File: src/rtl/fetch_pkg.sv
// Shared widths, limits and the buffered fetch entry layout for the fetch stage.
package fetch_pkg;

  localparam int ADDR_W     = 32;
  localparam int DATA_W     = 32;
  localparam int IMEM_DEPTH = 128;

  localparam logic [ADDR_W-1:0] RESET_PC   = '0;
  localparam logic [ADDR_W-1:0] IMEM_LIMIT = ADDR_W'(IMEM_DEPTH);

  typedef struct packed {
    logic [DATA_W-1:0] instr;
    logic [ADDR_W-1:0] pc;
  } fetch_entry_t;

  localparam int ENTRY_W = $bits(fetch_entry_t);

endpackage

File: src/rtl/fetch_buffer.sv
// Two-entry FIFO between the fetch stage and decode; push visible at head the next cycle.
// No internal backpressure: the issue logic upstream guarantees a push never lands on a full buffer.
module fetch_buffer
  import fetch_pkg::*;
(
  input  logic               clk,
  input  logic               rsta,
  input  logic               push,
  input  logic [ENTRY_W-1:0] push_dat,
  input  logic               pop,
  input  logic               flush,
  output logic [1:0]         count,
  output logic [ENTRY_W-1:0] head_dat
);

  fetch_entry_t mem_q [2];
  fetch_entry_t mem_d [2];
  logic         rd_ptr_q, rd_ptr_d;
  logic         wr_ptr_q, wr_ptr_d;
  logic [1:0]   count_q, count_d;
  logic         pop_ok, push_ok;

  always_comb begin
    mem_d    = mem_q;
    rd_ptr_d = rd_ptr_q;
    wr_ptr_d = wr_ptr_q;
    count_d  = count_q;
    pop_ok   = pop && (count_q != 2'd0);
    push_ok  = push && ((count_q != 2'd2) || pop_ok);
    if (flush) begin
      rd_ptr_d = 1'b0;
      wr_ptr_d = 1'b0;
      count_d  = 2'd0;
    end else begin
      if (push_ok) begin
        mem_d[wr_ptr_q] = fetch_entry_t'(push_dat);
        wr_ptr_d        = ~wr_ptr_q;
      end
      if (pop_ok) begin
        rd_ptr_d = ~rd_ptr_q;
      end
      count_d = count_q + {1'b0, push_ok} - {1'b0, pop_ok};
    end
  end

  always_ff @(posedge clk or posedge rsta) begin
    if (rsta) begin
      mem_q    <= '{default: '0};
      rd_ptr_q <= 1'b0;
      wr_ptr_q <= 1'b0;
      count_q  <= 2'd0;
    end else begin
      mem_q    <= mem_d;
      rd_ptr_q <= rd_ptr_d;
      wr_ptr_q <= wr_ptr_d;
      count_q  <= count_d;
    end
  end

  assign count    = count_q;
  assign head_dat = mem_q[rd_ptr_q];

endmodule

File: src/rtl/fetch_unit.sv
// PC owner and fetch front-end: 1-cycle memory read, first instruction valid 2 edges after issue.
// Stalls issue when buffered + in-flight entries would exceed 2, so a read is never dropped.
module fetch_unit
  import fetch_pkg::*;
(
  input  logic              clk,
  input  logic              rsta,
  output logic [ADDR_W-1:0] imem_addr,
  input  logic [DATA_W-1:0] imem_data,
  input  logic              redirect_valid,
  input  logic [ADDR_W-1:0] redirect_pc,
  output logic              out_valid,
  input  logic              out_ready,
  output logic [DATA_W-1:0] out_instr,
  output logic [ADDR_W-1:0] out_pc,
  output logic              fault
);

  logic [ADDR_W-1:0] pc_q, pc_d;
  logic [ADDR_W-1:0] inflight_pc_q, inflight_pc_d;
  logic              inflight_q, inflight_d;
  logic              fault_q, fault_d;

  logic [1:0]   count;
  logic [2:0]   occ;
  logic         pop, push, issue, in_range;
  fetch_entry_t push_ent, head_ent;

  always_comb begin
    in_range = pc_q < IMEM_LIMIT;
    pop      = out_valid && out_ready;
    // Occupancy after this edge if we do not issue; issuing must keep it below 2.
    occ      = {1'b0, count} + {2'b00, inflight_q} - {2'b00, pop};
    issue    = !redirect_valid && !fault_q && in_range && (occ < 3'd2);
    push     = inflight_q && !redirect_valid;
    push_ent = '{instr: imem_data, pc: inflight_pc_q};

    pc_d          = pc_q;
    inflight_d    = issue;
    inflight_pc_d = inflight_pc_q;
    fault_d       = fault_q;

    if (redirect_valid) begin
      pc_d       = redirect_pc;
      inflight_d = 1'b0;
      fault_d    = 1'b0;
    end else begin
      if (!in_range) begin
        fault_d = 1'b1;
      end
      if (issue) begin
        pc_d          = pc_q + 1'b1;
        inflight_pc_d = pc_q;
      end
    end
  end

  always_ff @(posedge clk or posedge rsta) begin
    if (rsta) begin
      pc_q          <= RESET_PC;
      inflight_q    <= 1'b0;
      inflight_pc_q <= '0;
      fault_q       <= 1'b0;
    end else begin
      pc_q          <= pc_d;
      inflight_q    <= inflight_d;
      inflight_pc_q <= inflight_pc_d;
      fault_q       <= fault_d;
    end
  end

  fetch_buffer u_buf (
    .clk      (clk),
    .rsta     (rsta),
    .push     (push),
    .push_dat (push_ent),
    .pop      (pop && !redirect_valid),
    .flush    (redirect_valid),
    .count    (count),
    .head_dat (head_ent)
  );

  assign imem_addr = pc_q;
  assign out_valid = (count != 2'd0);
  assign out_instr = head_ent.instr;
  assign out_pc    = head_ent.pc;
  assign fault     = fault_q;

endmodule
File: config.mk
export PLATFORM = ihp-sg13g2
export DESIGN_NAME = fetch_unit
export DESIGN_NICKNAME = d
export VERILOG_FILES = /design/src/rtl/fetch_pkg.sv /design/src/rtl/fetch_buffer.sv /design/src/rtl/fetch_unit.sv
export SDC_FILE = /design/constraint.sdc
export NUM_CORES = 1
export LEC_CHECK = 0
export BUFFER_PORTS_ARGS = -buffer_cell sg13g2_buf_2
export CORE_ASPECT_RATIO = 1.5
export CORE_MARGIN = 20
export CORE_UTILIZATION = 35
export DETAILED_ROUTE_END_ITERATION = 12
export GPL_TIMING_DRIVEN = 0
export PLACE_DENSITY_LB_ADDON = 0.12
export SETUP_SLACK_MARGIN = 0.2
export SLEW_MARGIN = 20
export SYNTH_ARGS = -nofsm -noshare
export SYNTH_HDL_FRONTEND = slang
export SYNTH_SLANG_ARGS = --single-unit
File: constraint.sdc
create_clock -name clk -period 6.4 [get_ports clk]
set_input_delay 1.92 -clock clk [delete_from_list [all_inputs] [get_ports clk]]
set_output_delay 1.92 -clock clk [all_outputs]
set_load 0.02 [all_outputs]
-- Word-level counts from Yosys, hierarchy flattened
Cells that the tools add are included.
- word-level logic and storage cells: 62
- output and inout bits: 98
- flip-flop bits (word level): 198
- input port bits: 68
- reduce and logical (&&, ||, !) cells: 18
- bitwise logic cells: 5
- muxes and demuxes: 16
- $add $sub $neg: 5
- magnitude comparators: 5
- eq/ne operators: 2
- operators with widths (cell ; count):
    64-bit two-way mux ; 4
    128-bit bitwise mux ; 1
    64-bit demux with 1-bit select ; 1
    32-bit two-way mux ; 2
    32-bit by 1-bit adder with 32-bit output (second input constant) ; 1
    32-bit by 8-bit < comparator with 1-bit output (second input constant) ; 1
    1-bit logical AND ; 9
    2-bit nonzero test ; 4
    1-bit two-way mux ; 7
    2-bit greater-or-equal comparator (second input constant) ; 2
    2-bit inequality test (second input constant) ; 2
    1-bit inverter with 2-bit output ; 2
    2-bit AND reduction ; 2
    2-bit by 1-bit adder with 3-bit output ; 1
    3-bit by 2-bit < comparator with 1-bit output (second input constant) ; 1
    1-bit inverter ; 3
    3-bit by 1-bit subtractor with 3-bit output ; 1
    2-bit by 1-bit adder with 2-bit output ; 1
    1-bit logical NOT ; 2
    2-bit by 1-bit < comparator with 1-bit output (second input constant) ; 1
    2-bit two-way mux ; 1
    2-bit by 1-bit subtractor with 2-bit output ; 1
    1-bit logical OR ; 1

-- Logic depth before layout (Yosys ltp)
Gate-level depths: netlist of run 1.
- depth after elaboration: 9
- depth in mapped cells: 9
- mapped depth without buffers: 5

-- Modules after synthesis
From an unflattened synthesis of run 1, not the netlist that was laid out.
- cell total of the unflattened synthesis: 590
- area, all modules: 15692.7 µm²
- modules (own cells, without submodules) (module ; times used ; area each (µm²) ; cells an instance ; sequential area each (µm²)):
    fetch_buffer ; 1 ; 10699.5 ; 372 ; 6466.5
    fetch_unit ; 1 ; 4993.2 ; 218 ; 3233.3

-- Least setup slack after synthesis of run 1
OpenSTA, ideal clock, no wires.
- kind: in2reg
- start: input port redirect_valid
- end: register inflight_pc_q[0]
- setup time: 0.118 ns
- data arrival time: 2.672 ns
- stages on the path: 7
- data required time: 6.282 ns
- setup slack: 3.610 ns
- path buffers: 2
- cells stage by stage: nor4_1 > nand3_1 > nor2_2 > nand2_2 > buf_8 > buf_16 > mux2_1
- cells in the longest elaborated chain, start to end: 5
- elaborated cells between the ends (all ways): 6
- those cells by class: 1 x bitwise; 5 x reduce/logical
- RTL lines (item ; line ; source):
    from (decl) ; fetch_unit.sv:10 ; input logic redirect_valid,
    1-bit logical NOT ; fetch_unit.sv:34 ; issue = !redirect_valid && !fault_q && in_range && (occ < 3'd2);
    1-bit logical AND (3 in a row) ; fetch_unit.sv:34 ;
    2-bit AND reduction (no source line) * ; n/a ;
    to (signal assigned) ; fetch_unit.sv:67 ; inflight_pc_q <= inflight_pc_d;
    to (decl) ; fetch_unit.sv:20 ; logic [ADDR_W-1:0] inflight_pc_q, inflight_pc_d;
Every way passes the cells marked *; elsewhere a longest branch is shown, timed or not.
A chain may end at the register's enable or synchronous reset.

-- Worst setup path after layout of run 1
- start: register u_buf.rd_ptr_q
- end: output port out_pc[22]
- cells in the longest elaborated chain, start to end: 4
- RTL lines (item ; line ; source):
    from (decl) ; fetch_buffer.sv:18 ; logic rd_ptr_q, rd_ptr_d;
    from (signal assigned) ; fetch_buffer.sv:54 ; rd_ptr_q <= rd_ptr_d;
    1-bit inverter with 2-bit output (not written as such) ; fetch_buffer.sv:61 ; assign head_dat = mem_q[rd_ptr_q];
    64-bit two-way mux (not written as such) (3 in a row) ; fetch_buffer.sv:61 ;
    to (decl) ; fetch_unit.sv:15 ; output logic [ADDR_W-1:0] out_pc,
Every way passes these cells. The select of a mux whose other input is x is not followed.

==> results of run 1 <==
kinds of logic (layout without fill, tap and decap cells):
logic type / after synthesis / count (layout) / share of synthesized area, %
muxes: 223 / 223 / 26.5
DFF: 198 / 198 / 63.5
and+or+nand+nor: 96 / 96 / 6.21
buffers and inverters: 43 / 334 / 2.62
AOI/OAI and AO/OA: 14 / 14 / 0.914
xor gates and xnor gates: 3 / 3 / 0.285
metrics by stage:
stage	TNS (ns)	worst slack [ns]	area (sq um)
5_1_grt	0	2.45	18800
6_report	0	2.66	18800
3_5_place_dp	0	2.84	17300
3_3_place_gp	-33.13	-0.212	16800
4_1_cts	0	2.54	18800
2_1_floorplan	0	0.915	15300
sequential cells by signal (all words and copies together), names as in the netlist:
signal / flops
imem_addr: 32
u_buf.rd_ptr_q: 1
inflight_q: 1
u_buf.count: 2
u_buf.mem_q: 128
u_buf.wr_ptr_q: 1
inflight_pc_q: 32
fault: 1
final cells by class:
class / count / area [sq um]
flip-flops and latches: 198 / 9700
fillers: 2446 / 23700
repair buffers: 236 / 2010
clock inverters: 6 / 32.7
clock buffers: 49 / 1500
multi-input cells: 336 / 5180
plain buffers: 37 / 368
inverters: 6 / 32.7
per-layer routing:
metal | share of wire, % | wire length, microns
Metal2 | 52 | 16400
Metal3 | 46 | 14400
Metal4 | 1.5 | 464
Metal5 | 0 | 0
worst max-delay path, stage by stage, from the launching register on:
cell	delay, ns
dfrbpq_1	0.18
buf_1	0.15
buf_1	0.28
buf_1	0.21
buf_1	0.27
mux2_1	0.24
buf_2	0.11
power groups by stage:
stage	Combinational, W	Sequential, W	Clock (W)
after floorplan	0.0000333	0.00174	0
after global placement	0.0000839	0.00174	0
after detailed placement	0.0000931	0.00172	0
after CTS	0.0000934	0.00170	0.00113
after global routing	0.000100	0.00171	0.00118
final	0.0000916	0.00170	0.00112
worst max path at each step:
stage	from	endpoint	slack [ns]	depth (start not counted)
5_1_grt	u_buf.rd_ptr_q	out_pc[22]	2.45	6
3_5_place_dp	out_ready	u_buf.mem_q[1]	2.84	10
2_1_floorplan	rsta	fault	0.91	1
3_3_place_gp	rsta	u_buf.mem_q[33]	-0.21	2
6_report	u_buf.rd_ptr_q	out_pc[22]	2.66	6
4_1_cts	u_buf.rd_ptr_q	out_pc[22]	2.54	6
placed cells by master, fill, tap and decap left out, drive strengths merged, types with 3 or more instances in the layout:
| cell type | n |
|---|---|
| a21oi | 4 |
| and2 | 26 |
| buf | 322 |
| dfrbpq | 198 |
| inv | 12 |
| mux2 | 223 |
| nand2 | 12 |
| nand2b | 3 |
| nand3 | 7 |
| nand4 | 11 |
| nor2 | 9 |
| nor2b | 5 |
| nor3 | 6 |
| nor4 | 6 |
| o21ai | 7 |
| or2 | 4 |
| or4 | 4 |
==> metrics.txt, run 1 <==
status complete, but fails checks; failing checks max-fanout violations; Remaining DRCs 0; Crit Reg-Reg Endpoint inflight_pc_q[0]; DR iter-0 viols 255; data arrival time of the critical path 1.82 ns; worst skew pair latency 0.38 ns; Final Hold Fails 0; net count after synthesis 645; Die W 211 microns; Final GP Congestion 0.572; core area 0.0425 sq mm; number of global-route vias before repair 6160; most common cell in the netlist mux2_1; first-pass GRT wire length 46500 microns; Worst Tran Pin Value 0.315 ns; CTS Hold Bufs 0; Rel. slew slack 87.4%; final WL 31200 microns; HP Start inflight_pc_q[29]; P_int 0.00248 W; clock power share 38.3%; CTS tree done; clock buffer count from CTS 49; Max Cap Violations 0; #FFs+latches synth 198; Total GRT Usage 6.67%; cell taking the most area after synthesis dfrbpq_1; Synth top area share 63.5%; Sw Ratio 14.9%; hold_ws 0.283 ns; NumNets Final 932; Die Height 296 microns; part of the power in registers 58.5%; RSZ-0062 raised after global routing false; worst reg2reg path depth 9; die area 0.0623 sq mm; CTS root buf buf_8; GR Metal4 Demand/Resource 0.182%; crit start category register; worst min path class register to register; critical path fanouts, max 8; wire per inst 35.9 microns; Metal3 GRT Util 10.8%; H-tree lvl count 5; R2R Path Start imem_addr[30]; CTS Buffer Depth 3; post-cts resize count 0; # Post-CTS Setup Buffers 0; clock-pin slew of the registers on the worst-case setup and hold paths 0.03 ns; Finished Layout Cells 868; Area Growth Syn to Fin 23.2%; Leakage 1610 nW; Placed Cells 813; global route hottest layer Metal2; gr ovfl total 0; final-report setup violation count 0; critical path class register to output pin; Post-synth top cells 223 x mux2_1, 198 x dfrbpq_1, 26 x and2_1; Port Buffer Count 165; pin count of the biggest net entering global routing 17; grt Metal2 use 16.3%; hold-critical path depth 1; max-fanout violation count 1; Routed Antenna Nets 0; Netlist cell types 30; Seq/Total Area, Yosys 63.5%; DR vias/cell 6.15; Mean Syn Cell Area 26.5 sq um; # IOs 166; crit path capture type output pin; r2r setup slk 4.69 ns; Starting Density 35.9%; Max Fclk 267 MHz; Final Util 44.3%; total power 0.00291 W; drt pass-1 iters 4; via count of the routed design 5336; worst clock skew 0.00417 ns; VDD IR-drop max 2.15 mV; Period minus WS final 3.74 ns; pwr dens 155 mW/mm^2; CTS Sinks 198; dominant cells by area after synthesis dfrbpq_1 63%, mux2_1 26%, and2_1 1.5%, buf_2 1.0%, nand4_1 0.78%; # rows 66; tap cell count 0; Synth Cell Area 0.0153 sq mm; ant diodes 0; fraction of layout cells with a size suffix above 1 27.8%; hold endpoint inflight_pc_q[29]; Synth Warn # 1; Final period util 58.5%; post-DP HPWL 24200 microns; switching pwr 0.000435 W; Req. time, crit path 4.48 ns; Synth Flop Type dfrbpq_1; cell count after synthesis 577; combinational share of power 3.1%; initial antenna violation count 0; Slew Limit Fails 0
Power figures use the tool's default switching activity.
==> run 2: changes to the inputs <==
Clock period 6.4 ns to 3.1 ns, I/O delays scaled along.
==> metrics.txt, run 2 (same netlist as run 1, synthesis figures left out) <==
post-DP HPWL 24500 microns (+0.99%); DP Worst Slack 0.464 ns (-2.38 ns); first-pass GRT wire length 47600 microns (+2.4%); Rel. slew slack 87.3% (-0.17 points); clock-pin slew of the registers on the worst-case setup and hold paths 0.03 ns (about the same); RSZ-0062 raised after global routing false; clock buffer count from CTS 49 (unchanged); # IOs 166 (unchanged); Area Growth Syn to Fin 23.2% (about the same); CTS tree done; Req. time, crit path 2.17 ns (-2.31 ns); core area 0.0425 sq mm (unchanged); Die Height 296 microns (unchanged); # rows 66 (unchanged); ant diodes 0 (unchanged); PnR worst setup slack 0.461 ns (-2.20 ns); Final Hold Fails 0 (unchanged); worst skew pair latency 0.38 ns (about the same); Routed Antenna Nets 0 (unchanged); die area 0.0623 sq mm (unchanged); pin count of the biggest net entering global routing 17 (unchanged); Period minus WS final 2.64 ns; final-report setup violation count 0 (unchanged); Total GRT Usage 6.79% (+0.12 points); H-tree lvl count 5 (unchanged); CTS Sinks 198 (unchanged); total power 0.00602 W (+110%); number of flip-flops in the largest register 128 (unchanged); Final period util 85.1%; Max Fclk 379 MHz; worst min path class register to register; Starting Density 35.9% (unchanged); Port Buffer Count 165 (unchanged); VDD IR-drop max 5.71 mV (+170%); commonest non-fill, non-tap cell in the layout mux2_1; CTS Hold Bufs 0 (unchanged); drt pass-1 iters 4 (unchanged); pwr dens 320 mW/mm^2 (+110%); CTS Buffer Depth 3 (unchanged); DR vias/cell 6.30 (+2.5%); status complete, but fails checks; register bank with the most flops u_buf.mem_q; critical path fanouts, max 8 (unchanged); Max Cap Violations 0 (unchanged); fraction of layout cells with a size suffix above 1 28.0% (+0.26 points); data arrival time of the critical path 1.71 ns (-0.11 ns); Slew Limit Fails 0 (unchanged); CTS root buf buf_8; tap cell count 0 (unchanged); Worst Tran Pin Value 0.320 ns (+0.00428 ns); crit start category register; NumNets Final 931 (-0.11%); wire per inst 36.4 microns (+1.3%); max-fanout violation count 1 (unchanged); initial antenna violation count 0 (unchanged); Die W 211 microns (unchanged); Final Util 44.3% (about the same); most frequent cells in the layout 223 x mux2_1, 198 x dfrbpq_1, 183 x buf_2; failing checks max-fanout violations; Remaining DRCs 0 (unchanged); critical path class register to output pin; final WL 31600 microns (+1.2%); Leakage 1610 nW (+0.13%); number of global-route vias before repair 6312 (+2.5%); DR iter-0 viols 221 (-13%); Final GP Congestion 0.575 (+0.61%); crit path capture type output pin; worst clock skew 0.00884 ns (+0.00467 ns); via count of the routed design 5465 (+2.4%); gr ovfl total 0 (unchanged)
==> run 2: area by class of cell <==
cell class / count / area (sq um)
plain buffers: 37 / 368
clock buffers: 49 / 1500
clock inverters: 6 / 32.7
fillers: 2456 / 23700
inverters: 6 / 34.5
multi-input cells: 336 / 5180
flip-flops and latches: 198 / 9700
repair buffers: 235 / 2010
==> run 2: final timing paths <==
path                                        start  cells past startpoint  slack [ns]                end
worst max-delay path               u_buf.rd_ptr_q                      6        0.46         out_pc[29]
worst min-delay path            inflight_pc_q[23]                      1        0.29  inflight_pc_q[23]
worst max register to register     u_buf.count[1]                      9        1.36     u_buf.mem_q[8]
worst min register to register  inflight_pc_q[23]                      1        0.29  inflight_pc_q[23]
max in group asynchronous                    rsta                      6        1.33    u_buf.mem_q[76]
min in group asynchronous                    rsta                      4        1.10    u_buf.mem_q[80]
==> run 2: critical path, cell delays in order, from the launching register on <==
cell	delay, ns
dfrbpq_1	0.18
buf_1	0.15
buf_2	0.23
buf_1	0.16
buf_1	0.28
mux2_1	0.24
buf_2	0.11
==> run 2: metal layers <==
layer / vias to the layer above / track usage (%) / routed length [microns]
Metal1: 2795 / - / -
Metal5: - / 0 / 0
Metal2: 2607 / 16.6 / 16800
Metal3: 63 / 11.1 / 14400
Metal4: 0 / 0 / 367
==> run 2: timing repair <==
action	in CTS	in global routing
resized for setup	0	1
setup buffers	0	0
setup endpoints to repair	0	24
==> run 2: where the power goes <==
| part | switching, W | internal [W] | total [W] |
|---|---|---|---|
| logic | 0.000109 | 0.0000806 | 0.000190 |
| registers | 0.0000259 | 0.00349 | 0.00352 |
| clock network | 0.000767 | 0.00154 | 0.00231 |
| total | 0.000902 | 0.00511 | 0.00602 |
==> run 2: through the flow <==
stage	cell area, sq um	hold WS, ns	TNS [ns]	std cells
6_report	18800	0.285	0	867
3_5_place_dp	17300	0.278	0	812
5_1_grt	18800	0.298	0	867
2_1_floorplan	15300	0.265	0	577
4_1_cts	18800	0.286	0	867
3_3_place_gp	16800	0.274	-67.86	742
